**config.mk**
```make
export PLATFORM = ihp-sg13g2
export DESIGN_NAME = controlador_snooping
export DESIGN_NICKNAME = d
export VERILOG_FILES = /design/src/rtl/controlador_snooping.sv
export SDC_FILE = /design/constraint.sdc
export NUM_CORES = 1
export LEC_CHECK = 0
export ABC_AREA = 1
export BUFFER_PORTS_ARGS = -buffer_cell sg13g2_buf_2
export CORE_MARGIN = 20
export CORE_UTILIZATION = 56
export DETAILED_ROUTE_END_ITERATION = 10
export PLACE_DENSITY = 0.82
export SKIP_CTS_REPAIR_TIMING = 1
export SLEW_MARGIN = 0
export SYNTH_ARGS = -nofsm -noshare
export SYNTH_HDL_FRONTEND = slang
export SYNTH_SLANG_ARGS = --single-unit
```
**constraint.sdc**
```tcl
create_clock -name clock -period 1.7 [get_ports clock]
set_clock_uncertainty 0.05 [all_clocks]
set_input_delay 0.425 -clock clock [delete_from_list [all_inputs] [get_ports clock]]
set_output_delay 0.425 -clock clock [all_outputs]
set_load 0.1 [all_outputs]
```
**src/rtl/controlador_snooping.sv**
```systemverilog
// MSI snooping cache-line controller: a small direct-mapped tag/state/data array that sequences
// CPU requests over the bus and memory and services snoops with one shared coherence machine.
module controlador_snooping #(
   parameter int unsigned INDEX_W = 2,
   parameter int unsigned TAG_W   = 4,
   parameter int unsigned DATA_W  = 8
) (
   input  logic                       clock,
   input  logic                       reset,
   input  logic                       cpuValid,
   output logic                       cpuReady,
   input  logic                       cpuWrite,
   input  logic [TAG_W+INDEX_W-1:0]   cpuEndereco,
   input  logic [DATA_W-1:0]          cpuDadoEscrita,
   output logic                       cpuDone,
   output logic [DATA_W-1:0]          cpuDadoLeitura,
   output logic                       maquina,
   output logic [1:0]                 op,
   output logic [1:0]                 estadoAtual,
   output logic [1:0]                 entradaMaquina,
   input  logic [1:0]                 novoEstado,
   input  logic [1:0]                 saidaMaquina,
   input  logic                       writeBack,
   input  logic                       abortAccessMemory,
   output logic                       busReq,
   input  logic                       busGrant,
   output logic                       busValid,
   output logic [1:0]                 busMsg,
   output logic [TAG_W+INDEX_W-1:0]   busEndereco,
   input  logic                       snoopValid,
   input  logic [1:0]                 snoopMsg,
   input  logic [TAG_W+INDEX_W-1:0]   snoopEndereco,
   output logic                       snoopAck,
   output logic                       busAbortOut,
   output logic [DATA_W-1:0]          busDadoSaida,
   input  logic                       busAbortIn,
   input  logic [DATA_W-1:0]          busDadoEntrada,
   output logic                       memReq,
   output logic                       memWrite,
   output logic [TAG_W+INDEX_W-1:0]   memEndereco,
   output logic [DATA_W-1:0]          memDadoEscrita,
   input  logic                       memAck,
   input  logic [DATA_W-1:0]          memDadoLeitura
);

   localparam int unsigned AW     = TAG_W + INDEX_W;
   localparam int unsigned LINHAS = 2 ** INDEX_W;

   localparam logic [1:0] est_invalido   = 2'b00;
   localparam logic [1:0] msg_read_miss  = 2'b01;
   localparam logic [1:0] msg_write_miss = 2'b10;
   localparam logic [1:0] msg_sem        = 2'b11;

   localparam logic [2:0] st_ocioso      = 3'd0;
   localparam logic [2:0] st_consulta    = 3'd1;
   localparam logic [2:0] st_espera_bus  = 3'd2;
   localparam logic [2:0] st_writeback   = 3'd3;
   localparam logic [2:0] st_mensagem    = 3'd4;
   localparam logic [2:0] st_leitura_mem = 3'd5;
   localparam logic [2:0] st_fim         = 3'd6;
   localparam logic [2:0] st_snoop       = 3'd7;

   logic [TAG_W-1:0]  linha_tag_q  [LINHAS];
   logic [1:0]        linha_est_q  [LINHAS];
   logic [DATA_W-1:0] linha_dado_q [LINHAS];

   logic [2:0]        estado_q, estado_d;
   logic [2:0]        retorno_q;
   logic              req_write_q;
   logic [AW-1:0]     req_addr_q;
   logic [DATA_W-1:0] req_dado_q;
   logic [1:0]        novo_q;
   logic [1:0]        msg_q;
   logic              wb_q;
   logic [DATA_W-1:0] dado_lido_q;

   logic [INDEX_W-1:0] req_idx, snp_idx;
   logic [TAG_W-1:0]   req_tag, snp_tag;
   logic               hit, snp_match, aceita, foi_miss;
   logic [DATA_W-1:0]  dado_final;

   assign req_idx   = req_addr_q[INDEX_W-1:0];
   assign req_tag   = req_addr_q[AW-1:INDEX_W];
   assign snp_idx   = snoopEndereco[INDEX_W-1:0];
   assign snp_tag   = snoopEndereco[AW-1:INDEX_W];
   assign hit       = (linha_tag_q[req_idx] == req_tag) && (linha_est_q[req_idx] != est_invalido);
   assign snp_match = (linha_tag_q[snp_idx] == snp_tag);
   assign aceita    = (estado_q == st_ocioso) && !snoopValid && cpuValid;
   assign foi_miss  = (msg_q == msg_read_miss) || (msg_q == msg_write_miss);
   // Writes always store the CPU word; reads keep the fetched word on a miss, else the line.
   assign dado_final = req_write_q ? req_dado_q :
                       (foi_miss ? dado_lido_q : linha_dado_q[req_idx]);

   always_comb begin
      estado_d = estado_q;
      case (estado_q)
         st_ocioso: begin
            if (snoopValid)    estado_d = st_snoop;
            else if (cpuValid) estado_d = st_consulta;
         end
         st_consulta:    estado_d = (saidaMaquina == msg_sem) ? st_fim : st_espera_bus;
         st_espera_bus: begin
            if (snoopValid)    estado_d = st_snoop;
            else if (busGrant) estado_d = wb_q ? st_writeback : st_mensagem;
         end
         st_writeback:   if (memAck) estado_d = st_mensagem;
         st_mensagem:    estado_d = foi_miss ? st_leitura_mem : st_fim;
         st_leitura_mem: if (busAbortIn || memAck) estado_d = st_fim;
         st_fim:         estado_d = st_ocioso;
         st_snoop:       estado_d = retorno_q;
         default:        estado_d = st_ocioso;
      endcase
   end

   always_ff @(posedge clock or negedge reset) begin
      if (!reset) begin
         estado_q    <= st_ocioso;
         retorno_q   <= st_ocioso;
         req_write_q <= 1'b0;
         req_addr_q  <= '0;
         req_dado_q  <= '0;
         novo_q      <= est_invalido;
         msg_q       <= msg_sem;
         wb_q        <= 1'b0;
         dado_lido_q <= '0;
         for (int i = 0; i < LINHAS; i++) begin
            linha_tag_q[i]  <= '0;
            linha_est_q[i]  <= est_invalido;
            linha_dado_q[i] <= '0;
         end
      end else begin
         estado_q <= estado_d;
         if (aceita) begin
            req_write_q <= cpuWrite;
            req_addr_q  <= cpuEndereco;
            req_dado_q  <= cpuDadoEscrita;
         end
         if (estado_q == st_consulta) begin
            novo_q <= novoEstado;
            msg_q  <= saidaMaquina;
            wb_q   <= writeBack;
         end
         // A snoop taken while waiting for the bus may change the line, so re-run the lookup.
         if (estado_q == st_ocioso && snoopValid)     retorno_q <= st_ocioso;
         if (estado_q == st_espera_bus && snoopValid) retorno_q <= st_consulta;
         if (estado_q == st_leitura_mem) begin
            if (busAbortIn)  dado_lido_q <= busDadoEntrada;
            else if (memAck) dado_lido_q <= memDadoLeitura;
         end
         if (estado_q == st_fim) begin
            linha_tag_q[req_idx]  <= req_tag;
            linha_est_q[req_idx]  <= novo_q;
            linha_dado_q[req_idx] <= dado_final;
         end
         if (estado_q == st_snoop && snp_match) linha_est_q[snp_idx] <= novoEstado;
      end
   end

   always_comb begin
      cpuReady       = 1'b0;
      cpuDone        = 1'b0;
      cpuDadoLeitura = '0;
      maquina        = 1'b0;
      op             = 2'b00;
      estadoAtual    = est_invalido;
      entradaMaquina = msg_sem;
      busReq         = 1'b0;
      busValid       = 1'b0;
      busMsg         = msg_sem;
      busEndereco    = '0;
      snoopAck       = 1'b0;
      busAbortOut    = 1'b0;
      busDadoSaida   = '0;
      memReq         = 1'b0;
      memWrite       = 1'b0;
      memEndereco    = '0;
      memDadoEscrita = '0;
      case (estado_q)
         st_ocioso:     cpuReady = !snoopValid;
         st_consulta: begin
            op          = {req_write_q, ~hit};
            estadoAtual = linha_est_q[req_idx];
         end
         st_espera_bus: busReq = !snoopValid;
         st_writeback: begin
            busReq         = 1'b1;
            memReq         = 1'b1;
            memWrite       = 1'b1;
            memEndereco    = {linha_tag_q[req_idx], req_idx};
            memDadoEscrita = linha_dado_q[req_idx];
         end
         st_mensagem: begin
            busReq      = 1'b1;
            busValid    = 1'b1;
            busMsg      = msg_q;
            busEndereco = req_addr_q;
         end
         st_leitura_mem: begin
            busReq      = 1'b1;
            memReq      = !busAbortIn;
            memEndereco = req_addr_q;
         end
         st_fim: begin
            cpuDone        = 1'b1;
            cpuDadoLeitura = dado_final;
         end
         st_snoop: begin
            maquina        = 1'b1;
            entradaMaquina = snoopMsg;
            estadoAtual    = snp_match ? linha_est_q[snp_idx] : est_invalido;
            snoopAck       = 1'b1;
            if (abortAccessMemory) begin
               busAbortOut  = 1'b1;
               busDadoSaida = linha_dado_q[snp_idx];
            end
         end
         default: ;
      endcase
   end

endmodule

```
**ihp-sg13g2_excerpts/config.mk**
```make
# Some lines of ihp-sg13g2/config.mk
# The design's config.mk overrides what is set with ?=.
export DONT_USE_CELLS += \
sg13g2_lgcp_1 \
sg13g2_sighold \
sg13g2_slgcp_1 \
sg13g2_dfrbp_2
export IO_PLACER_V ?= Metal2
export IO_PLACER_H ?= Metal3
export MIN_ROUTING_LAYER    ?= Metal2
export MAX_ROUTING_LAYER    ?= Metal5
```
**ihp-sg13g2_excerpts/tech.lef**
```lef
# Some lines of ihp-sg13g2/lef/sg13g2_tech.lef
LAYER Metal2
  TYPE ROUTING ;
  DIRECTION VERTICAL ;
  PITCH 0.48 ;
  WIDTH 0.20 ;
END Metal2
LAYER Metal3
  TYPE ROUTING ;
  DIRECTION HORIZONTAL ;
  PITCH 0.42 ;
  WIDTH 0.20 ;
END Metal3
LAYER Metal4
  TYPE ROUTING ;
  DIRECTION VERTICAL ;
  PITCH 0.48 ;
  WIDTH 0.20 ;
END Metal4
LAYER Metal5
  TYPE ROUTING ;
  DIRECTION HORIZONTAL ;
  PITCH 0.42 ;
  WIDTH 0.20 ;
END Metal5
# Some lines of ihp-sg13g2/lef/sg13g2_stdcell.lef
SITE CoreSite
  CLASS CORE ;
  SIZE 0.48 BY 3.78 ;
END CoreSite
```
**ihp-sg13g2_excerpts/setRC.tcl**
```tcl
# Some lines of ihp-sg13g2/setRC.tcl
# Resistance in kohm and capacitance in pF, per um of wire. Final timing uses extracted values instead.
set_layer_rc -layer Metal2 -resistance 2.53519E-03 -capacitance 1.69121E-04
set_layer_rc -layer Metal3 -resistance 1.54329E-03 -capacitance 1.82832E-04
set_layer_rc -layer Metal4 -resistance 6.31424E-04 -capacitance 1.66454E-04
set_layer_rc -layer Metal5 -resistance 6.84051E-04 -capacitance 8.57431E-05
set_wire_rc -signal -resistance 2.07259E-03 -capacitance 1.73072E-04
set_wire_rc -clock -resistance 2.48603E-03 -capacitance 1.44812E-04
```
**ihp-sg13g2_excerpts/cells.lib**
```liberty
/* Excerpt of the cell library that the flow read, with its values unchanged. It holds, for a
   selection of cell families, the type with the most total area after synthesis (run 1). It also
   covers part of the worst setup path after layout (run 1). Some of that path's arcs have their
   delay table, with only the index points near the path's slews and loads. Where several tables fit
   an arc's edges, the slowest sets its delay; tables that set no delay on this path are left out.
   Further tables are examples, with their first few index points only. Other cells, attributes and
   tables are omitted. */
/* ihp-sg13g2/lib/sg13g2_stdcell_typ_1p20V_25C.lib */
library (sg13g2_stdcell_typ_1p20V_25C) {
  delay_model : table_lookup;
  capacitive_load_unit (1,pf);
  leakage_power_unit : "1pW";
  time_unit : "1ns";
  voltage_unit : "1V";
  nom_temperature : 25;
  nom_voltage : 1.2;
  operating_conditions (sg13g2_stdcell_typ_1p20V_25C) {
    process : 1;
    temperature : 25;
    voltage : 1.2;
  }
  lu_table_template (TIMING_DELAY_7x7ds1) {
    variable_1 : input_net_transition;
    variable_2 : total_output_net_capacitance;
  }
  power_lut_template (passive_POWER_7x1ds1) {
    variable_1 : input_transition_time;
  }
  cell (sg13g2_a22oi_1) {
    area : 10.8486;
    cell_leakage_power : 138.865;
    pin (Y) {
      direction : "output";
      function : "!((A1*A2)+(B1*B2))";
      timing () {
        related_pin : "A1";
        timing_sense : negative_unate;
        timing_type : combinational;
        when : "(A2 * B1)";
        cell_fall (TIMING_DELAY_7x7ds1) {
          index_1 ("0.0186, 0.0966");
          index_2 ("0.001, 0.0234");
          values ( \
            "0.0444888, 0.13967", \
            "0.0760862, 0.181709" \
          );
        }
      }
    }
    pin (A1) {
      direction : "input";
      capacitance : 0.00310361;
    }
    pin (A2) {
      direction : "input";
      capacitance : 0.00309569;
    }
    pin (B1) {
      direction : "input";
      capacitance : 0.00303787;
    }
    pin (B2) {
      direction : "input";
      capacitance : 0.00301539;
    }
  }
  cell (sg13g2_buf_8) {
    area : 23.5872;
    pin (X) {
      direction : "output";
      function : "A";
      timing () {
        related_pin : "A";
        timing_sense : positive_unate;
        timing_type : combinational;
        cell_rise (TIMING_DELAY_7x7ds1) {
          index_1 ("0.174, 0.3294, 0.6408");
          index_2 ("0.001, 0.1872, 0.312");
          values ( \
            "0.118276, 0.194256, 0.23788", \
            "0.153844, 0.234287, 0.277558", \
            "0.202884, 0.292883, 0.335451" \
          );
        }
      }
    }
    pin (A) {
      direction : "input";
      capacitance : 0.00856578;
    }
  }
  cell (sg13g2_dfrbpq_1) {
    area : 48.9888;
    cell_leakage_power : 510.516;
    pin (Q) {
      direction : "output";
      function : "IQ";
    }
    pin (CLK) {
      direction : "input";
      capacitance : 0.00276968;
      internal_power () {
        rise_power (passive_POWER_7x1ds1) {
          index_1 ("0.0186, 0.0966, 0.174");
          values ( \
            "0.0110468, 0.0106605, 0.0106869" \
          );
        }
      }
    }
    pin (D) {
      direction : "input";
      capacitance : 0.00141962;
    }
    pin (RESET_B) {
      direction : "input";
      capacitance : 0.00508666;
    }
    ff (IQ,IQN) {
      clear : "RESET_B'";
      clocked_on : "CLK";
      next_state : "D";
    }
  }
  cell (sg13g2_dfrbpq_2) {
    area : 50.8032;
    pin (Q) {
      direction : "output";
      function : "IQ";
      timing () {
        related_pin : "CLK";
        timing_sense : non_unate;
        timing_type : rising_edge;
        cell_rise (TIMING_DELAY_7x7ds1) {
          index_1 ("0.0186, 0.0966, 0.174");
          index_2 ("0.001, 0.0468, 0.078");
          values ( \
            "0.167479, 0.239245, 0.282804", \
            "0.205028, 0.276785, 0.320311", \
            "0.230715, 0.302456, 0.345941" \
          );
        }
      }
    }
    pin (CLK) {
      direction : "input";
      capacitance : 0.00277906;
    }
    pin (D) {
      direction : "input";
      capacitance : 0.00142328;
    }
    pin (RESET_B) {
      direction : "input";
      capacitance : 0.00513072;
    }
    ff (IQ,IQN) {
      clear : "RESET_B'";
      clocked_on : "CLK";
      next_state : "D";
    }
  }
  cell (sg13g2_nand2_1) {
    area : 7.2576;
    cell_leakage_power : 81.2456;
    pin (Y) {
      direction : "output";
      function : "!(A*B)";
    }
    pin (A) {
      direction : "input";
      capacitance : 0.00288593;
    }
    pin (B) {
      direction : "input";
      capacitance : 0.00297812;
    }
  }
  cell (sg13g2_nor2_2) {
    area : 10.8864;
    pin (Y) {
      direction : "output";
      function : "!(A+B)";
      timing () {
        related_pin : "A";
        timing_sense : negative_unate;
        timing_type : combinational;
        cell_rise (TIMING_DELAY_7x7ds1) {
          index_1 ("0.0186, 0.0966");
          index_2 ("0.039, 0.0648, 0.108");
          values ( \
            "0.15156, 0.226241, 0.351065", \
            "0.183051, 0.258155, 0.383367" \
          );
        }
      }
    }
    pin (A) {
      direction : "input";
      capacitance : 0.00580332;
    }
    pin (B) {
      direction : "input";
      capacitance : 0.00560432;
    }
  }
}
```
Word-level counts from Yosys, hierarchy flattened

Index checks and enable logic that the tools add are counted.

Logic and storage cells: 131
Flip-flop bits (word level): 90
Bits of input ports: 52

$lt $le $gt $ge: 4
Reduce and logical (&&, ||, !) cells: 19
Bitwise operators: 3
Eq/ne operators: 16
Muxes and demuxes: 68

Operator list:

| cell               | number |
|---|---|
| $mux 8             | 15 |
| $bmux 8 s2         | 2 |
| $bwmux 32          | 1 |
| $mux 3             | 10 |
| $pmux 3 s8         | 1 |
| $mux 2             | 11 |
| $mux 4             | 5 |
| $bmux 4 s2         | 2 |
| $bwmux 16          | 1 |
| $bwmux 8           | 2 |
| $demux 8 s2        | 1 |
| $eq 3x3->1 const B | 4 |
| $pmux 6 s2         | 1 |
| $bmux 2 s2         | 2 |
| $demux 2 s2        | 2 |
| $demux 4 s2        | 1 |
| $eq 4x4->1         | 2 |
| $logic_and 1x1->1  | 8 |
| $mux 1             | 7 |
| $eq 3x2->1 const B | 2 |
| $ge 3x3->1 const B | 2 |
| $lt 3x1->1 const B | 2 |
| $mux 6             | 1 |
| $ne 3x3->1 const B | 2 |
| other kinds (15)   | 23 |

Longest topological paths before layout

Gate-level depths: netlist (run 1).

Depth after elaboration: 9
Mapped depth: 13

Worst setup path after synthesis (run 1)

No wires, ideal clock.

Path type: register to output
From: reg estado_q[2]
To: out estadoAtual[0]
Arrival time: 2.015 ns
Data required time: 1.225 ns
Buffers on the path: 2
Cell stages (with the launch flop): 9
Path slack: -0.790 ns
Path through: dfrbpq_1 buf_8 inv_4 nor3_2 nand2_1 nor2_1 nand3_1 buf_1 o21ai_1

Cells in the longest elaborated chain, start to end: 2
Elaborated cells on any way between the ends: 3
Those cells by class: 2 x eq/ne; 1 x mux

RTL lines:

| item                                     | RTL line | source |
|---|---|---|
| start: declaration                       | 67       | `logic [2:0] estado_q, estado_d;` |
| start signal: assignment                 | 117      | `estado_q <= st_ocioso;` |
| start signal: assignment                 | 132      | `estado_q <= estado_d;` |
| $eq 3x3->1 or $eq 3x1->1 (tied branches) | 178      | `case (estado_q)` |
| $pmux 2 s2 (*)                           | 178      |  |
| end: declaration                         | 19       | `output logic [1:0] estadoAtual,` |

Mark *: on every way between the ends. The rest lies on a longest branch, timed or not.

Worst setup path after layout (run 1)

From: reg req_addr_q[0]
To: out cpuDadoLeitura[0]

Cells in the longest elaborated chain, start to end: 7

RTL lines:

| item                                      | RTL line | source |
|---|---|---|
| start: declaration                        | 70       | `logic [AW-1:0] req_addr_q;` |
| start signal: assignment                  | 135      | `req_addr_q <= cpuEndereco;` |
| $not 2->3 (implied by the code)           | 92       | `(foi_miss ? dado_lido_q : linha_dado_q[req_idx]);` |
| $bmux 8 s2                                | 92       |  |
| $mux 8 (implied by the code) (2 in a row) | 92       |  |
| $mux 8                                    | 92       |  |
| $mux 8                                    | 91       | `assign dado_final = req_write_q ? req_dado_q :` |
| $mux 8                                    | 178      |  |
| end: declaration                          | 16       | `output logic [DATA_W-1:0] cpuDadoLeitura,` |

Every way passes these cells. The select of a mux whose other input is x is not followed.

Use of the excerpt's cells after synthesis (run 1)

Instances and area:

| library cell                  | number | area (um2) |
|---|---|---|
| dfrbpq_1                      | 88     | 4311.0 |
| nand2_1                       | 121    | 878.2 |
| a22oi_1                       | 46     | 499.0 |
| buf_8                         | 3      | 70.8 |
| nor2_2                        | 5      | 54.4 |
| types not in the excerpt (24) | 364    | 3282.2 |
| all cells                     | 627    | 9095.7 |

Worst setup path after layout (run 1), arc by arc

Extracted parasitics: loads include the wires, and delays are computed at the effective capacitance, not at the whole load.

Path type: register to output
Launch clock arrival: 0.3434 ns

Arc by arc:

| library cell | pins   | transitions | wire delay to the input (ns) | input transition (ns) | load capacitance (pF) | arc delay (ns) | output arrival (ns) |
|---|---|---|---|---|---|---|---|
| dfrbpq_2     | CLK->Q | rise->rise  | 0.0000                       | 0.0356                | 0.0273                | 0.2166         | 0.5601 |
| inv_2        | A->Y   | rise->fall  | 0.0004                       | 0.0666                | 0.0113                | 0.0439         | 0.6044 |
| nor2_2       | A->Y   | fall->rise  | 0.0001                       | 0.0305                | 0.0403                | 0.1596         | 0.7642 |
| buf_8        | A->X   | rise->rise  | 0.0010                       | 0.1790                | 0.0372                | 0.1340         | 0.8992 |
| buf_1        | A->X   | rise->rise  | 0.0007                       | 0.0379                | 0.0108                | 0.0867         | 0.9866 |
| a22oi_1      | A1->Y  | rise->fall  | 0.0003                       | 0.0528                | 0.0101                | 0.0988         | 1.0856 |
| a21o_1       | A1->X  | fall->fall  | 0.0001                       | 0.0844                | 0.0084                | 0.1385         | 1.2242 |
| a22oi_1      | B1->Y  | fall->rise  | 0.0002                       | 0.0423                | 0.0119                | 0.1312         | 1.3556 |
| and2_2       | A->X   | rise->rise  | 0.0003                       | 0.1347                | 0.0198                | 0.1637         | 1.5196 |
| buf_16       | A->X   | rise->rise  | 0.0003                       | 0.0590                | 0.1062                | 0.0951         | 1.6150 |

Arrival time: 1.6177 ns
Data required time: 1.2250 ns
Path slack: -0.3927 ns

==> impl_metrics.env, run 1 <==
export IMPL_tightest_slew_ns=0.314
export IMPL_max_freq_ghz=0.478
export IMPL_grt_pass1_vias=5363
export IMPL_drive_above_1_share=0.286
export IMPL_track_usage=0.114
export IMPL_rrSetupSlack_ns=0.07
export IMPL_ir_drop_mv=23.1
export IMPL_fin_cells=856
export IMPL_clk_root_buffer_cell="buf_4"
export IMPL_synthTopCellsByArea="dfrbpq_1 47%, nand2_1 9.7%, a22oi_1 5.5%"
export IMPL_stdcell_area_mm2=0.0129
export IMPL_cp_endpoint="cpuDadoLeitura[0]"
export IMPL_rows=33
export IMPL_syn_area_mm2=0.00910
export IMPL_place_hpwl_um=18300
export IMPL_grt_overflow=0
export IMPL_gp_congestion=0.593
export IMPL_worst_slack_ns=-0.393
export IMPL_rsz0062_at_grt="true"
export IMPL_drt_pass1_iter_count=4
export IMPL_cts_buffer_depth=2
export IMPL_drv_slew=0
export IMPL_endpoint_kind="output port"
export IMPL_coreArea_mm2=0.0159
export IMPL_startpoint="req_addr_q[0]"
export IMPL_total_power_w=0.0117
export IMPL_grt_first_pass_wirelength_um=36500
export IMPL_placed_cell_area_mm2=0.0117
export IMPL_drv_fanout=1
export IMPL_powerDensity_mw_per_mm2=910
export IMPL_worstSetupPathType="flop to output port"
export IMPL_cp_arrival_ns=1.62
export IMPL_violations="max-fanout violations, negative setup slack"
export IMPL_synth_avg_cell_area_um2=14.5
export IMPL_io_pin_count=105
export IMPL_synth_most_common_cell="nand2_1"
export IMPL_setup_violations=44
export IMPL_drv_cap=0
export IMPL_synthTopCellsByCount="121 x nand2_1, 88 x dfrbpq_1, 63 x nor2_1"
export IMPL_reg2regPathDepth=9
export IMPL_yosysSeqAreaShare=0.474
export IMPL_period_needed_ns=2.09
export IMPL_detail_route_antenna_nets=0
export IMPL_synth_distinct_cells=29
export IMPL_tapCellCount=0
export IMPL_start_kind="flop"
export IMPL_synth_top_area_frac=0.474
export IMPL_numCtsBuffers=17
export IMPL_finalCritPeriodShare=1.23
export IMPL_synth_largest_area_cell="dfrbpq_1"
export IMPL_insertion_delay_ns=0.35
export IMPL_clock_sinks=88
export IMPL_path_clk_slew_ns=0.04
export IMPL_reg2reg_from="estado_q[2]"
export IMPL_areaGrowthSynthToFinish_pct=41.7
export IMPL_hold_class="input pin to flop"
export IMPL_vias_per_cell=7.12
export IMPL_die_x_um=167
export IMPL_initial_utilization=0.573
export IMPL_routed_wl_um=28500
export IMPL_vias=6092
export IMPL_dp_cells=810
export IMPL_path_max_fanout=6
export IMPL_layout_nets=902
export IMPL_required_ns=1.22
export IMPL_die_area_mm2=0.0280
export IMPL_grt_max_degree=17
export IMPL_synthFlopType="dfrbpq_1"
export IMPL_drc=0
export IMPL_wire_per_inst_um=33.2
export IMPL_die_height_um=167
export IMPL_drt_initial_drc_count=704
export IMPL_max_slew_margin=0.875
export IMPL_cts_tree="done"
export IMPL_numPortBuffers=104
export IMPL_utilization=0.813
export IMPL_pre_cts_slack_ns=-0.274
export IMPL_status="finished with violations"
export IMPL_synth_seq_cells=88
export IMPL_n_antenna_cell=0
export IMPL_htree_levels=4
export IMPL_p_leak_nw=342
export IMPL_yosysWarnings=1
export IMPL_r2r_end="estado_q[1]"
export IMPL_hold_viol=0
export IMPL_antenna_found_initial=0
export IMPL_synthCells=627
export IMPL_mappedNetlistNets=679
==> cells in the final DEF (no fill, tap or decap), types with 10 or more instances in the layout <==
cell / synthesis / final
buf_4: 1 / 20
nand2b_1: 10 / 10
buf_1: 18 / 93
nand2_2: 4 / 20
buf_8: 3 / 37
nor2_2: 5 / 21
buf_16: 0 / 29
o21ai_1: 52 / 52
nand3_1: 27 / 27
a21oi_2: 1 / 11
nor2_1: 63 / 47
mux2_1: 23 / 23
a21oi_1: 52 / 42
inv_2: 4 / 12
inv_1: 48 / 48
dfrbpq_1: 88 / 80
nand2_1: 121 / 105
buf_2: 10 / 74
a22oi_1: 46 / 46
==> final cells by class <==
class	count	area [um2]
Clock buffer	17	392
Clock inverter	8	43.5
Fill cell	503	2970
Inverter	53	323
Multi-Input combinational cell	454	4380
Sequential cell	88	4330
Timing Repair Buffer	236	3430
==> where the power goes <==
part	switching (W)	internal (W)
clock network	0.000583	0.000726
logic	0.00359	0.00214
registers	0.000579	0.00411
total	0.00475	0.00697
==> routing by layer <==
layer   GRT usage  wire length, um  up-vias
Metal5          0               76        -
Metal2      0.290            13100     2843
Metal3      0.166            11500      599
Metal1          -                -     2634
Metal4     0.0157             3800       16
==> stage by stage <==
step           setup TNS (ns)  hold WS (ns)
6_report                -9.79         0.200
5_1_grt                -12.94         0.176
4_1_cts                -11.92         0.191
3_5_place_dp            -2.29         0.244
3_3_place_gp            -1.54         0.231
2_1_floorplan          -10.29         0.220
==> flip-flops by register name, summed over array words and instances (netlist names) <==
register      flops
dado_lido_q       8
estado_q          3
linha_dado_q     32
linha_est_q       8
linha_tag_q      16
msg_q             2
novo_q            2
req_addr_q        6
req_dado_q        8
req_write_q       1
retorno_q         1
wb_q              1
==> worst max-delay path: stages, from the launching register on <==
cell and delay (ns):
dfrbpq_2 0.22, inv_2 0.04, nor2_2 0.16, buf_8 0.13
buf_1 0.09, a22oi_1 0.10, a21o_1 0.14, a22oi_1 0.13
and2_2 0.16, buf_16 0.10
==> cell families after synthesis <==
kind of cell           Yosys count  synth area share
AO/OA/AOI/OAI                  154             0.164
multiplexers                    23            0.0459
XOR/XNOR                         7            0.0112
buffers and inverters           85            0.0668
AND/OR/NAND/NOR                270             0.238
flip-flops                      88             0.474
==> how the worst min path moves through the flow <==
stage	from	endpoint	slack, ns	cells past startpoint
final	saidaMaquina[1]	msg_q[1]	0.20	2
after global routing	saidaMaquina[1]	msg_q[1]	0.18	2
after floorplan	req_dado_q[6]	req_dado_q[6]	0.22	2
after CTS	saidaMaquina[1]	msg_q[1]	0.19	2
after global placement	req_dado_q[6]	req_dado_q[6]	0.23	2
after detailed placement	req_dado_q[4]	req_dado_q[4]	0.24	2
Power figures use the tool's default switching activity.
==> inputs of run 2 (changes only) <==
--- a/config.mk
+++ b/config.mk
@@ -8,9 +8,9 @@
 export ABC_AREA = 1
 export BUFFER_PORTS_ARGS = -buffer_cell sg13g2_buf_2
 export CORE_MARGIN = 20
-export CORE_UTILIZATION = 56
+export CORE_UTILIZATION = 51
 export DETAILED_ROUTE_END_ITERATION = 10
-export PLACE_DENSITY = 0.82
+export PLACE_DENSITY = 0.78
 export SKIP_CTS_REPAIR_TIMING = 1
 export SLEW_MARGIN = 0
 export SYNTH_ARGS = -nofsm -noshare
==> constraint.sdc (replaced) <==
create_clock -name clock -period 1.91 [get_ports clock]
set_clock_uncertainty 0.05 [all_clocks]
set_input_delay 0.4775 -clock clock [delete_from_list [all_inputs] [get_ports clock]]
set_output_delay 0.4775 -clock clock [all_outputs]
set_load 0.1 [all_outputs]
==> run 2 against run 1 <==
Net effect: routed wire length shrank 17%; cell area shrank 3.0%; power shrank 15%; global-route usage shrank 1.7 points; die area grew 7.4%; clock power shrank 15%; the run still ends with max-fanout violations, negative setup slack unresolved; sequential share of layout area grew 0.99 points; cell count grew 0.12%.
==> impl_metrics.env, run 2 (same netlist as run 1, synthesis figures left out) <==
export IMPL_antenna_found_initial=0
export IMPL_detail_route_antenna_nets=0
export IMPL_violations="max-fanout violations, negative setup slack"
export IMPL_drt_pass1_iter_count=4
export IMPL_reg_largest_list="linha_dado_q (32), linha_tag_q (16)"
export IMPL_drive_above_1_share=0.272
export IMPL_path_clk_slew_ns=0.04
export IMPL_reg2reg_from="req_addr_q[1]"
export IMPL_max_slew_margin=0.861
export IMPL_start_kind="flop"
export IMPL_ir_drop_mv=11.5
export IMPL_numPortBuffers=104
export IMPL_endpoint_kind="output port"
export IMPL_die_height_um=174
export IMPL_path_max_fanout=8
export IMPL_insertion_delay_ns=0.33
export IMPL_grt_first_pass_wirelength_um=34200
export IMPL_grt_max_degree=17
export IMPL_die_x_um=174
export IMPL_clk_root_buffer_cell="buf_4"
export IMPL_cp_arrival_ns=1.56
export IMPL_place_hpwl_um=17700
export IMPL_status="finished with violations"
export IMPL_vias=5446
export IMPL_seq_area_mm2=0.00432
export IMPL_n_antenna_cell=0
export IMPL_hold_ws_ns=0.250
export IMPL_drc=0
export IMPL_io_pin_count=105
export IMPL_metal2_length_um=11600
export IMPL_drv_fanout=1
export IMPL_wl_metal4_um=1730
export IMPL_period_needed_ns=2.09
export IMPL_grt_overflow=0
export IMPL_required_ns=1.38
export IMPL_gp_congestion=0.599
export IMPL_track_usage=0.0973
export IMPL_rsz0062_at_grt="true"
export IMPL_initial_utilization=0.532
export IMPL_regMostFlops="linha_dado_q"
export IMPL_finalSetupTns_ns=-1.43
export IMPL_placed_cell_area_mm2=0.0112
export IMPL_coreArea_mm2=0.0171
export IMPL_drt_initial_drc_count=429
export IMPL_powerDensity_mw_per_mm2=797
export IMPL_wire_per_inst_um=27.6
export IMPL_stdcell_area_mm2=0.0125
export IMPL_worstSetupPathType="flop to output port"
export IMPL_routed_wl_um=23700
export IMPL_setup_violations=11
export IMPL_drv_cap=0
export IMPL_final_cell_mix="106 x nand2_1, 94 x buf_1, 85 x buf_2"
export IMPL_rows=34
export IMPL_clock_sinks=88
export IMPL_cts_buffer_depth=2
export IMPL_rrSetupSlack_ns=0.01
export IMPL_areaGrowthSynthToFinish_pct=37.4
export IMPL_final_common_cell="nand2_1"
export IMPL_worst_slack_ns=-0.176
export IMPL_hold_viol=0
export IMPL_die_area_mm2=0.0301
export IMPL_max_freq_ghz=0.479
export IMPL_hold_class="input pin to flop"
export IMPL_layout_nets=903
export IMPL_tightest_slew_ns=0.348
export IMPL_htree_levels=4
export IMPL_startpoint="req_addr_q[1]"
export IMPL_pre_cts_slack_ns=-0.224
export IMPL_numCtsBuffers=17
export IMPL_num_fill_cells=704
export IMPL_drv_slew=0
export IMPL_tapCellCount=0
export IMPL_vias_per_cell=6.35
export IMPL_largest_register_ffs=32
export IMPL_grt_pass1_vias=5097
export IMPL_cts_tree="done"
export IMPL_finalCritPeriodShare=1.09
export IMPL_min_from="saidaMaquina[1]"
export IMPL_p_leak_nw=414
export IMPL_metal3_length_um=10300
export IMPL_multiInputGateArea_mm2=0.00435
## run 2: changes by cell type in the layout (fill, tap and decap cells not counted), sizes merged
cell  previous run  this run
buf            253       254
## run 2: stage by stage
step | util | instances | total power, W
3_5_place_dp | 0.657 | 799 | 0.00818
5_1_grt | 0.732 | 857 | 0.0104
2_1_floorplan | - | 627 | 0.00675
4_1_cts | 0.683 | 824 | 0.00931
6_report | 0.732 | 857 | 0.00996
3_3_place_gp | 0.657 | 799 | 0.00802
## run 2: worst paths after layout
check / to / depth (start not counted)
setup / recovery: cpuDadoLeitura[2] / 11
hold / removal: msg_q[1] / 2
setup reg to reg: linha_dado_q[4] / 20
hold reg to reg: retorno_q[0] / 2
max in group asynchronous: linha_dado_q[18] / 3
min in group asynchronous: linha_dado_q[3] / 1
## run 2: report_power, final
group	total (W)	switching (W)	internal, W
clock	0.00112	0.000478	0.000644
sequential	0.00411	0.000460	0.00365
combinational	0.00473	0.00295	0.00178
## run 2: cell type report
type	instances	share of cell area
multi-input cells	454	0.348
flip-flops and latches	88	0.345
repair buffers	237	0.246
clock buffers	17	0.0313
inverters	53	0.0258
clock inverters	8	0.00348
## run 2: metal layers
metal | vias to the layer above | global-route usage | part of all wire
Metal2 | 2521 | 0.242 | 0.49
Metal1 | 2644 | - | -
Metal4 | 7 | 0.00209 | 0.073
Metal5 | - | 0 | 0.0020
Metal3 | 274 | 0.155 | 0.43
## run 2: critical path, stage by stage, from the launching register on
cell and delay [ns]:
dfrbpq_2 0.22, inv_2 0.04, nor2_2 0.11, buf_2 0.12, buf_8 0.09, nand2_1 0.05, nand3_1 0.07, inv_1 0.06
o21ai_1 0.11, o21ai_1 0.10, nor2_2 0.14, buf_16 0.12
